File: src/rtl/prod_accumulator.sv
// prod_accumulator: sums a burst of 64-bit unsigned products and presents
// {sum, term count, carry-out flag} through a valid/ready output port.
// A burst closes on the in_last beat or when the term counter reaches its
// maximum (2^CNT_W-1). The result is held until the consumer takes it.
// Optional macro ACC_SAT_EN: clamp the accumulator to all ones on carry-out
// instead of wrapping modulo 2^64.
module prod_accumulator #(
  parameter int CNT_W = 8
) (
  input  logic             clk,
  input  logic             rst,
  input  logic             in_valid,
  output logic             in_ready,
  input  logic [63:0]      in_prod,
  input  logic             in_last,
  output logic             out_valid,
  input  logic             out_ready,
  output logic [63:0]      out_sum,
  output logic [CNT_W-1:0] out_count,
  output logic             out_ovf
);

  localparam logic [1:0] IDLE = 2'd0;
  localparam logic [1:0] ACC  = 2'd1;
  localparam logic [1:0] HOLD = 2'd2;

  localparam logic [CNT_W-1:0] CNT_ONE = CNT_W'(1);
  localparam logic [CNT_W-1:0] CNT_MAX = '1;

  logic [1:0]       state, state_nxt;
  logic [63:0]      acc, acc_nxt;
  logic [CNT_W-1:0] count, count_nxt;
  logic             ovf, ovf_nxt;

  logic             accept;
  logic [64:0]      sum65;
  logic [CNT_W-1:0] count_inc;

  assign accept    = in_valid && in_ready;
  assign sum65     = {1'b0, acc} + {1'b0, in_prod};
  assign count_inc = count + CNT_ONE;

  // Next-state / datapath: load on first beat, add on later beats, close on
  // in_last or when the counter would saturate.
  always_comb begin
    state_nxt = state;
    acc_nxt   = acc;
    count_nxt = count;
    ovf_nxt   = ovf;
    case (state)
      IDLE: begin
        if (accept) begin
          acc_nxt   = in_prod;
          count_nxt = CNT_ONE;
          ovf_nxt   = 1'b0;
          state_nxt = (in_last || (CNT_ONE == CNT_MAX)) ? HOLD : ACC;
        end
      end
      ACC: begin
        if (accept) begin
`ifdef ACC_SAT_EN
          // Once clamped, any further add carries again (or adds zero), so
          // the accumulator stays at all ones for the rest of the burst.
          acc_nxt = sum65[64] ? '1 : sum65[63:0];
`else
          acc_nxt = sum65[63:0];
`endif
          count_nxt = count_inc;
          ovf_nxt   = ovf | sum65[64];
          state_nxt = (in_last || (count_inc == CNT_MAX)) ? HOLD : ACC;
        end
      end
      HOLD: begin
        if (out_ready) state_nxt = IDLE;
      end
      default: state_nxt = IDLE;
    endcase
  end

  // State registers; reset wins over any concurrent handshake.
  always_ff @(posedge clk) begin
    if (rst) begin
      state <= IDLE;
      acc   <= '0;
      count <= '0;
      ovf   <= 1'b0;
    end else begin
      state <= state_nxt;
      acc   <= acc_nxt;
      count <= count_nxt;
      ovf   <= ovf_nxt;
    end
  end

  // Outputs come straight from registers, so they are stable while held.
  assign in_ready  = (state != HOLD);
  assign out_valid = (state == HOLD);
  assign out_sum   = acc;
  assign out_count = count;
  assign out_ovf   = ovf;

endmodule

File: config.mk
export PLATFORM = asap7
export DESIGN_NAME = prod_accumulator
export DESIGN_NICKNAME = d
export VERILOG_FILES = /design/src/rtl/prod_accumulator.sv
export SDC_FILE = /design/constraint.sdc
export NUM_CORES = 1
export LEC_CHECK = 0
export ABC_AREA = 1
export BUFFER_PORTS_ARGS = -buffer_cell BUFx2_ASAP7_75t_R
export CAP_MARGIN = 20
export CORE_MARGIN = 1.5
export CORE_UTILIZATION = 26
export CORNER = TC
export CTS_CLUSTER_SIZE = 24
export DETAILED_ROUTE_END_ITERATION = 10
export PLACE_DENSITY = 0.42
export SYNTH_ARGS = -nofsm -noshare
export SYNTH_HDL_FRONTEND = slang
export SYNTH_SLANG_ARGS = --single-unit
File: constraint.sdc
# times in ps, capacitances in fF
create_clock -name clk -period 310 [get_ports clk]
set_input_delay 31 -clock clk [delete_from_list [all_inputs] [get_ports clk]]
set_output_delay 31 -clock clk [all_outputs]
set_load 10 [all_outputs]
Yosys cells after proc, flatten, opt, wreduce, memory -nomap -nowiden
Cells that the tools add are included.

word-level totals
  register bits = 75
  input port bits = 69
  output and inout bits = 75
  logic and storage cells = 35

cells by class
  $add $sub $neg = 2
  eq/ne operators = 7
  muxes and demuxes = 15
  bitwise gates (word level) = 1
  reductions and logical operators = 6

operators by type and width
  operator               number
  $mux W64               2
  $pmux W64 S2           1
  $add A64 B64 Y65       1
  $mux W8                2
  $pmux W8 S2            1
  $mux W2                5
  $add A8 B1 Y8 const B  1
  $eq A8 B8 Y1 const B   1
  $ne A2 B2 Y1 const B   3
  $pmux W2 S3            1
  $reduce_and A3 Y1      2
  $eq A2 B1 Y1 const B   1
  $eq A2 B2 Y1 const B   1
  $logic_not A2 Y1       1
  $mux W1                2
  $ne A2 B1 Y1 const B   1
  $pmux W1 S2            1
  $reduce_bool A2 Y1     1
  $logic_and A1 B1 Y1    1
  $logic_or A1 B1 Y1     1
  $or A1 B1 Y1           1

Longest topological paths before layout
Gate-level depths: netlist of run 1.

  depth in word-level cells = 6
  gate-level depth with buffers = 16
  depth with buffers taken out = 16

Least setup slack after synthesis of run 1
Ideal clock, no wire load.

  path kind = flip-flop to flip-flop
  start point = register acc[0] (netlist: out_sum[0])
  end point = register acc[32] (netlist: out_sum[32])
  library setup time = 21.0 ps
  arrival time = 375.5 ps
  data required time = 289.0 ps
  path slack = -86.5 ps
  stages on the path, launching flop included = 16
  path buffers = 0
  period minus slack after synthesis = 396.5 ps
  cells stage by stage = DFFHQNx1 -> INVx1 -> AND2x2 -> FAx1 -> INVx1 -> NAND3x1 -> AOI21x1 -> NAND2x2 -> NAND2x2 -> NAND2x2 -> AOI21x1 -> INVx2 -> NAND2x1 -> XOR2x2 -> OAI21x1 -> AOI21x1

between the ends
  longest elaborated chain between the ends = 3

RTL lines
  what                    line  source
  start, declared         31    logic [63:0] acc, acc_nxt;
  start signal, assigned  89    acc <= acc_nxt;
  $add A64 B64 Y65        40    assign sum65 = {1'b0, acc} + {1'b0, in_prod};
  $mux W64                60    if (accept) begin
  $pmux W64 S2            50    case (state)

Every way passes these cells. The select of a mux whose other input is x is not followed.
A chain may end at the register's enable or synchronous reset.

Worst setup path after layout of run 1
  start point = register acc[0] (netlist: out_sum[0])
  end point = register ovf (netlist: out_ovf)

between the ends
  longest elaborated chain between the ends = 4

RTL lines
  what                  line  source
  $add A64 B64 Y65      40
  $or A1 B1 Y1          69    ovf_nxt = ovf | sum65[64];
  $mux W1               60
  $pmux W1 S2           50
  end signal, assigned  91    ovf <= ovf_nxt;
  end, declared         33    logic ovf, ovf_nxt;

Every way passes these cells. The select of a mux whose other input is x is not followed.

==> results of run 1 <==
-- cell usage after synthesis --
library cell	instances	area [um2]
INVx1	228	9.97
OAI21x1	197	23.0
AOI21x1	185	21.6
NOR2x1	183	16.0
NAND2x1	155	13.6
OA21x2	85	8.68
DFFHQNx1	75	21.9
AND2x2	67	5.86
XOR2x2	46	7.38
BUFx2	29	2.11
INVx2	27	1.57
AO22x1	26	3.41
XNOR2x2	24	3.85
NAND2x2	21	3.06
AND3x1	19	1.66
AO21x1	18	1.57
NOR2x2	11	1.60
NOR3x1	6	0.962
XNOR2x1	5	0.875
NAND3x1	4	0.642
OA211x2	4	0.467
AND4x1	3	0.306
OR3x1	3	0.262
XOR2x1	3	0.525
AOI22x1	2	0.292
BUFx3	2	0.175
MAJx2	2	0.262
AND2x4	1	0.146
AO221x1	1	0.146
AO32x1	1	0.117
FAx1	1	0.204
INVx3	1	0.0729
INVx4	1	0.0875
OR2x2	1	0.0875
-- registers in the layout, summed over array words and instances, names as in the netlist --
name and flops:
out_sum 64, state 2, out_count 8, out_ovf 1
-- layout make-up --
cell class	instances	area (um2)
Clock buffer	14	2.89
Inverter	257	12.1
Fill cell	3020	382
Timing Repair Buffer	447	38.2
Sequential cell	75	21.9
Clock inverter	1	0.0729
Multi-Input combinational cell	1074	119
Tap cell	178	5.19
-- cells by family after synthesis --
kind of cell               count (synthesis)  share of synthesized area [%]
buffers and inverters                    288                           9.19
xor gates and xnor gates                  78                           8.29
and+or+nand+nor                          474                           29.0
AOI/OAI and AO/OA                        519                           38.9
adders and majority gates                  3                          0.306
DFF                                       75                           14.4
-- critical path, cell delays in order (launching register included) --
cell,delay [ps]
DFFHQNx1,57
INVx3,12
AND2x4,20
FAx1,20
INVx1,21
NAND3x1,16
AOI21x1,23
NAND2x2,17
NAND2x2,19
NAND2x2,14
AOI21x1,17
INVx2,12
AOI21x1,23
INVx1,16
NOR2x1,13
OAI21x1,12
AOI21x1,13
-- what timing repair did --
item / 4_1_cts / 5_1_grt
gates cloned: 0 / 0
setup endpoints to repair: 50 / 54
gates resized for setup: 37 / 19
pin swaps: 98 / 77
hold buffers: 0 / 0
setup buffers: 27 / 19
-- path summary, 6_finish.rpt --
| kind | start | endpoint | slack (ps) | cells past startpoint |
|---|---|---|---|---|
| max | out_sum[0] | out_ovf | -32 | 16 |
| min | in_prod[35] | out_sum[35] | 15 | 4 |
| max reg2reg | out_sum[0] | out_ovf | -32 | 16 |
| min reg2reg | out_count[7] | out_count[7] | 76 | 2 |
-- through the flow --
stage	power (W)	instance area (um2)	worst slack (ps)	util, %	hold slack [ps]
4_1_cts	0.00145	197	-33.0	33.9	8.85
3_5_place_dp	0.00111	190	-40.1	32.7	74.8
3_3_place_gp	0.00111	190	-36.8	32.7	74.8
6_report	0.00145	199	-31.6	34.3	15.1
2_1_floorplan	0.000888	153	-50.4	-	52.3
5_1_grt	0.00151	199	-53.4	34.3	11.0
-- report_power, final --
| part | internal, W | total [W] | switching [W] |
|---|---|---|---|
| logic | 0.000323 | 0.000809 | 0.000485 |
| registers | 0.000311 | 0.000326 | 0.0000150 |
| clock network | 0.000189 | 0.000317 | 0.000127 |
| total | 0.000824 | 0.00145 | 0.000628 |
-- layer usage --
layer  vias up  global-route usage (%)  part of all wire (%)
M7           -                       0                     0
M2        7337                    18.2                    42
M6           0                       0                     0
M5           2                    2.38                   3.4
M1        5458                       -                     -
M3         433                    16.0                    49
M4         105                    1.85                   5.6
==> out/results.ini, run 1 <==
[floorplanning]
rows=89
core_area_um2=581
ios=144
dieArea_um2=740
initial_core_util_pct=26.2
die_y_um=27.2
die_x_um=27.2

[route]
wl_m2_mm=2.02
wl_m4_um=268
route.detailed.drc=0
ant_nets=0
vias=13300
wl_mm=4.78
avgViaCountPerCell=6.52
drt_iter0_drc=94
wl_per_cell_um=2.34
dr.pass1.iters=4
dr_wl_m3_mm=2.33

[layout]
drive_above_1_share_pct=43.6
area_growth_syn_to_layout_pct=30.9
final_cells=2046
layout_commonest_cell=BUFx3
final_cell_mix=BUFx3, INVx1, OAI21x1
final_nets=1934
antenna_cells=0

[power]
p_per_area_nw_per_um2=7280
ir_drop_uv=2200
p_leak_nw=191

[place]
placedCellCount=1989
place_congestion=0.571
io_buffers=143
dp_hpwl_mm=4.08

[synthesis]
synth_cell_types=34
synth_warnings=1
syn_area_per_cell_um2=0.106
syn_nets=1507
syn_area_um2=152
synth.ff_latch_count=75
ys_seq_area_share_pct=14.4
synthesis.instances=1437

[setup_path]
cp_max_fo=3
cp.required_ps=353
crit_type=reg2reg
start_kind=register
endpoint_kind=register
crit_arrival_ps=385

[sta]
drv_slew=0
period_minus_slack_ps=342
finalHoldViolCount=0
rsz0062_at_grt=true
slew_headroom_pct=58.1
setup_viol=50
worstMarginPinSlew_ps=134
finalWorstSetupSlack_ps=-31.6
fin_skew_ps=3.90
clock.fmax_mhz=2930
fin_setup_tns_ps=-956
fin_crit_sh_pct=110

[clocking]
cts.sinks=75
clockRootBuffer=BUFx8
numCtsBuffers=9
clk-insertion-delay-late_ps=60
clock_path_buffers=2
h-tree-depth=3
cts.clk_slew.worst_paths_ps=18
cts_tree=done

[outcome]
violations=negative setup slack
status=finished with violations

[grt]
grt_pass1_wl_mm=7.16
first_global_vias=12800
overflow=0
grt_max_degree=38
grt_use_total_pct=7.92

[run]
cap_violations=0

[hold_path]
holdCritPathClass=in2reg

Note: power is estimated with default switching activity, not from simulation.
==> run 2, diff against run 1 <==
--- a/config.mk
+++ b/config.mk
@@ -18,2 +18,3 @@
 export SYNTH_HDL_FRONTEND = slang
 export SYNTH_SLANG_ARGS = --single-unit
+export TNS_END_PERCENT = 5
==> constraint.sdc (replaced) <==
# times in ps, capacitances in fF
create_clock -name clk -period 310 [get_ports clk]
set_input_delay 46.5 -clock clk [delete_from_list [all_inputs] [get_ports clk]]
set_output_delay 46.5 -clock clk [all_outputs]
set_load 10 [all_outputs]
==> out/results.ini, run 2 (same netlist as run 1, synthesis figures left out) <==
[sta]
setup_viol=50  ; unchanged
drv_slew=0  ; unchanged
worstMarginPinSlew_ps=289  ; was 134 ps
slew_headroom_pct=9.56  ; was 58.1%
rsz0062_at_grt=true  ; unchanged
fin_setup_tns_ps=-1166  ; was -956 ps
finalWorstSetupSlack_ps=-42.8  ; was -31.6 ps
clock.fmax_mhz=2830  ; was 2930 MHz
fin_skew_ps=4.67  ; was 3.90 ps
fin_crit_sh_pct=114  ; was 110%
finalHoldViolCount=0  ; unchanged
period_minus_slack_ps=353  ; was 342 ps

[hold_path]
holdCritPathClass=in2reg  ; unchanged

[route]
route.detailed.drc=0  ; unchanged
top_layer=M5
vias=13300  ; about the same
dr_wl_m3_mm=2.35  ; was 2.33 mm
wl_m4_um=250  ; was 268 um
wl_m2_mm=1.97  ; was 2.02 mm
avgViaCountPerCell=6.60  ; was 6.52
dr.pass1.iters=4  ; unchanged
wl_mm=4.76  ; was 4.78 mm
wl_per_cell_um=2.36  ; was 2.34 um
drt_iter0_drc=150  ; was 94
ant_nets=0  ; unchanged

[clocking]
cts_hold_repair.buffers=0  ; unchanged
cts.sinks=75  ; unchanged
clockRootBuffer=BUFx8  ; unchanged
numCtsBuffers=9  ; unchanged
clk-insertion-delay-late_ps=61  ; was 60 ps
cts.clk_slew.worst_paths_ps=19  ; was 18 ps
h-tree-depth=3  ; unchanged
clock_path_buffers=2  ; unchanged
cts_tree=done  ; unchanged

[place]
placed_cell_area_um2=190  ; about the same
dp_slack_ps=-44.2  ; was -40.1 ps
dp_hpwl_mm=4.08  ; about the same
io_buffers=143  ; unchanged
place_congestion=0.580  ; was 0.571

[layout]
final_nets=1900  ; was 1,934
largest_register_ffs=64  ; unchanged
design_area_um2=194  ; was 199 um2
antenna_cells=0  ; unchanged
area_growth_syn_to_layout_pct=27.5  ; was 30.9%
final_cell_mix=BUFx3, INVx1, OAI21x1  ; unchanged
drive_above_1_share_pct=39.9  ; was 43.6%
layout_commonest_cell=BUFx3  ; unchanged

[outcome]
violations=negative setup slack  ; unchanged
status=finished with violations  ; unchanged

[floorplanning]
die_y_um=27.2  ; unchanged
ios=144  ; unchanged
core_area_um2=581  ; unchanged
dieArea_um2=740  ; unchanged
die_x_um=27.2  ; unchanged
initial_core_util_pct=26.2  ; unchanged
rows=89  ; unchanged

[power]
ir_drop_uv=2570  ; was 2200 uV
seqPwrFrac_pct=22.6  ; was 22.5%
p_clk_share_pct=23.6  ; was 21.8%
finalPower_w=0.00144  ; was 0.00145 W
intPower_w=0.000824  ; about the same
p_per_area_nw_per_um2=7430  ; was 7280 nW/um2
combPwrFrac_pct=53.8  ; was 55.7%
p_leak_nw=183  ; was 191 nW
p_sw_share_pct=42.9  ; was 43.2%
p_sw_w=0.000619  ; was 0.000628 W

[setup_path]
crit_start=out_sum[0]  ; unchanged
crit_arrival_ps=397  ; was 385 ps
reg2reg_from=out_sum[0]  ; unchanged
slowest_delay_ps=57  ; about the same
crit_end=out_ovf  ; unchanged
r2r_cells=16  ; unchanged
cp.required_ps=355  ; was 353 ps
crit_top_cell=AOI21x1  ; unchanged
endpoint_kind=register  ; unchanged
crit_type=reg2reg  ; unchanged
r2r_setup_slack_ps=-43  ; was -32 ps
cp_max_fo=3  ; unchanged
path_cells=INVx3, AND2x4, FAx1, INVx1, NAND3x1, AOI21x1, NAND2x2, NAND2x2, NAND2x2, AOI21x1, INVx2, AOI21x1, INVx1, NOR2x1, OAI21x1, AOI21x1  ; unchanged
start_kind=register  ; unchanged
slowest_stage=DFFHQNx1  ; unchanged
r2r_end=out_ovf  ; unchanged

[run]
cap_violations=0  ; unchanged

[grt]
grt_pass1_wl_mm=6.98  ; was 7.16 mm
first_global_vias=12400  ; was 12.8k
overflow=0  ; unchanged
grt_use_total_pct=7.75  ; was 7.92%
grt_max_degree=78  ; was 38

-- run 2: routing by layer --
metal / vias to the layer above / track usage (%)
M3: 442 / 16.2
M7: - / 0
M5: 0 / 2.14
M6: 0 / 0
M1: 5391 / -
M2: 7331 / 17.3
M4: 115 / 1.92
-- run 2: power by group through the flow --
stage | sequential [W] | clock, W | combinational (W)
finish | 0.000326 | 0.000341 | 0.000776
global route | 0.000327 | 0.000360 | 0.000813
CTS | 0.000326 | 0.000349 | 0.000780
detailed placement | 0.000337 | 0 | 0.000774
global placement | 0.000336 | 0 | 0.000774
floorplan | 0.000343 | 0 | 0.000544
-- run 2: worst max-delay path: cells and delay by family, from the launching register on --
family | cells | cell delay (ps)
buffers and inverters | 4 | 64
adders and majority gates | 1 | 20
DFF | 1 | 57
AOI/OAI and AO/OA | 5 | 93
and+or+nand+nor | 6 | 98
-- run 2: area by class of cell --
type / count / area [um2]
fillers: 3042 / 387
multi-input cells: 1074 / 117
repair buffers: 413 / 35.0
flip-flops and latches: 75 / 21.9
inverters: 257 / 11.8
well taps: 178 / 5.19
clock buffers: 14 / 3.08
clock inverters: 2 / 0.190
-- run 2: stage by stage --
| step | hold slack, ps | instances | utilization, % |
|---|---|---|---|
| final | 29.4 | 2013 | 33.4 |
| after global routing | 25.2 | 2013 | 33.4 |
| after CTS | 24.3 | 2010 | 33.3 |
| after detailed placement | 75.3 | 1992 | 32.7 |
| after global placement | 75.0 | 1992 | 32.7 |
| after floorplan | 67.8 | 1437 | - |
-- run 2: what timing repair did --
action,CTS,global route
hold endpoints to repair,0,0
resized for setup,6,6
setup endpoints to repair,50,54
setup buffers,2,3
pin swaps,43,15
-- run 2: worst min path at each step --
| stage | startpoint | to | slack (ps) | depth (start not counted) |
|---|---|---|---|---|
| finish | out_ready | state[1] | 29 | 4 |
| global placement | out_count[7] | out_count[7] | 75 | 2 |
| detailed placement | out_count[7] | out_count[7] | 75 | 2 |
| CTS | out_ready | state[1] | 24 | 4 |
| floorplan | rst | out_sum[32] | 68 | 2 |
| global route | out_ready | state[1] | 25 | 4 |
==> run 3, diff against run 2 <==
==> constraint.sdc (replaced) <==
# times in ps, capacitances in fF
create_clock -name clk -period 310 [get_ports clk]
set_input_delay 31 -clock clk [delete_from_list [all_inputs] [get_ports clk]]
set_output_delay 31 -clock clk [all_outputs]
set_load 10 [all_outputs]
==> out/results.ini, run 3 (same netlist as run 1, synthesis figures left out) <==
[route]
ant_nets=0  ; unchanged
wl_mm=4.72  ; was 4.76 mm
drt_iter0_drc=123  ; was 150
dr.pass1.iters=4  ; unchanged
wl_per_cell_um=2.35  ; was 2.36 um
vias=13100  ; was 13.3k
avgViaCountPerCell=6.51  ; was 6.60
route.detailed.drc=0  ; unchanged

[power]
ir_drop_uv=2540  ; was 2570 uV
p_per_area_nw_per_um2=7160  ; was 7430 nW/um2
p_leak_nw=183  ; about the same

[outcome]
status=finished with violations  ; unchanged
violations=negative setup slack  ; unchanged

[clocking]
clockRootBuffer=BUFx8  ; unchanged
cts_tree=done  ; unchanged
cts.sinks=75  ; unchanged
clock_path_buffers=2  ; unchanged
cts.clk_slew.worst_paths_ps=18  ; was 19 ps
numCtsBuffers=9  ; unchanged
h-tree-depth=3  ; unchanged
clk-insertion-delay-late_ps=60  ; was 61 ps

[floorplanning]
core_area_um2=581  ; unchanged
ios=144  ; unchanged
initial_core_util_pct=26.2  ; unchanged
die_y_um=27.2  ; unchanged
rows=89  ; unchanged
dieArea_um2=740  ; unchanged
die_x_um=27.2  ; unchanged

[sta]
setup_viol=48  ; was 50
worstMarginPinSlew_ps=172  ; was 289 ps
fin_skew_ps=3.64  ; was 4.67 ps
slew_headroom_pct=46.2  ; was 9.56%
period_minus_slack_ps=346  ; was 353 ps
finalWorstSetupSlack_ps=-35.9  ; was -42.8 ps
clock.fmax_mhz=2890  ; was 2830 MHz
rsz0062_at_grt=true  ; unchanged
drv_slew=0  ; unchanged
fin_crit_sh_pct=112  ; was 114%
finalHoldViolCount=0  ; unchanged

[grt]
first_global_vias=12200  ; was 12.4k
overflow=0  ; unchanged
grt_max_degree=78  ; unchanged
grt_use_total_pct=7.71  ; was 7.75%
grt_pass1_wl_mm=6.93  ; was 6.98 mm

[layout]
final_nets=1899  ; was 1,900
design_area_um2=194  ; about the same
area_growth_syn_to_layout_pct=27.3  ; was 27.5%
layout_commonest_cell=BUFx3  ; unchanged
drive_above_1_share_pct=39.9  ; about the same
multi_input_area_um2=117  ; unchanged
largest_register_ffs=64  ; unchanged
final_cell_mix=BUFx3, INVx1, OAI21x1  ; unchanged
fill_cells=2998  ; was 3,042
antenna_cells=0  ; unchanged
area.sequential_um2=21.9  ; unchanged

[setup_path]
reg2reg_from=out_sum[0]  ; unchanged
cp.required_ps=352  ; was 355 ps
slowest_delay_ps=58  ; was 57 ps
crit_arrival_ps=388  ; was 397 ps
crit_end=out_sum[40]  ; was out_ovf
start_kind=register  ; unchanged
crit_type=reg2reg  ; unchanged
r2r_setup_slack_ps=-36  ; was -43 ps
cp_max_fo=3  ; unchanged
path_cells=INVx3, AND2x4, FAx1, INVx1, NAND3x1, AOI21x1, NAND2x2, NAND2x2, NAND2x2, AOI21x1, AOI21x1, AND2x2, OAI21x1, AOI21x1  ; was INVx3, AND2x4, FAx1, INVx1, NAND3x1, AOI21x1, NAND2x2, NAND2x2, NAND2x2, AOI21x1, INVx2, AOI21x1, INVx1, NOR2x1, OAI21x1, AOI21x1
crit_start=out_sum[0]  ; unchanged
crit_top_cell=AOI21x1  ; unchanged
r2r_end=out_sum[40]  ; was out_ovf
r2r_cells=14  ; was 16
endpoint_kind=register  ; unchanged
slowest_stage=DFFHQNx1  ; unchanged

[place]
dp_slack_ps=-42.5  ; was -44.2 ps
io_buffers=143  ; unchanged
placed_cell_area_um2=190  ; about the same
dp_hpwl_mm=4.04  ; was 4.08 mm
place_congestion=0.601  ; was 0.580

[hold_path]
holdCritPathClass=in2reg  ; unchanged

[run]
cap_violations=0  ; unchanged

[run 3: cell types whose count changed in the layout (fill, tap and decap cells not counted), moves of 2 or more]
| cell | change |
|---|---|
| NOR2x2 | +2 |
| INVx2 | -2 |
| BUFx3 | -8 |
| BUFx4f | +2 |
| BUFx24 | -3 |
| NOR2x1 | -2 |
| BUFx6f | +7 |
| BUFx10 | +3 |
[run 3: routing by layer]
layer	wire (um)	vias up	global-route usage, %
M1	-	5392	-
M2	1990	7160	17.3
M3	2350	436	16.3
M4	213	110	1.53
M5	164	2	2.15
M6	0	0	0
M7	0	-	0
[run 3: through the flow]
step           hold slack [ps]  setup TNS (ps)  utilization, %  total power [W]  cells
4_1_cts                   8.91           -1272            33.3          0.00141   2011
2_1_floorplan             52.3           -1162               -         0.000886   1437
3_5_place_dp              75.5           -1206            32.8          0.00111   1993
3_3_place_gp              74.8           -1215            32.8          0.00111   1993
6_report                  14.1           -1080            33.4          0.00139   2012
5_1_grt                   9.49           -1704            33.4          0.00145   2012
[run 3: worst max-delay path, delay by kind of cell, from the launching register on]
| family | cells | cell delay [ps] |
|---|---|---|
| fa+ha+maj | 1 | 25 |
| flops | 1 | 58 |
| simple gates | 6 | 117 |
| compound gates | 5 | 94 |
| buf+inv | 2 | 31 |
[run 3: cell type report]
class | count | area share (%)
repair buffers | 412 | 18.2
clock buffers | 15 | 1.31
clock inverters | 1 | 0.0526
inverters | 257 | 6.07
well taps | 178 | 2.68
multi-input cells | 1074 | 60.4
flip-flops and latches | 75 | 11.3
[run 3: worst min-delay path by stage]
stage	start	endpoint	slack [ps]	cells after the start
final	out_ready	state[1]	14	4
after global routing	out_ready	state[1]	9	4
after CTS	out_ready	state[1]	9	4
after detailed placement	out_count[7]	out_count[7]	75	2
after global placement	out_count[7]	out_count[7]	75	2
after floorplan	rst	out_sum[32]	52	2
[run 3: repair_timing]
action | 4_1_cts | 5_1_grt
endpoints found under the hold margin | 0 | 0
pin swaps | 46 | 20
setup buffers | 2 | 1
endpoints found under the setup margin | 49 | 53
hold buffers | 0 | 0
resized for setup | 8 | 3
[run 3: power breakdown]
group | internal [W] | total [W] | switching (W)
Clock | 0.000159 | 0.000285 | 0.000127
Combinational | 0.000307 | 0.000776 | 0.000469
Sequential | 0.000311 | 0.000327 | 0.0000152
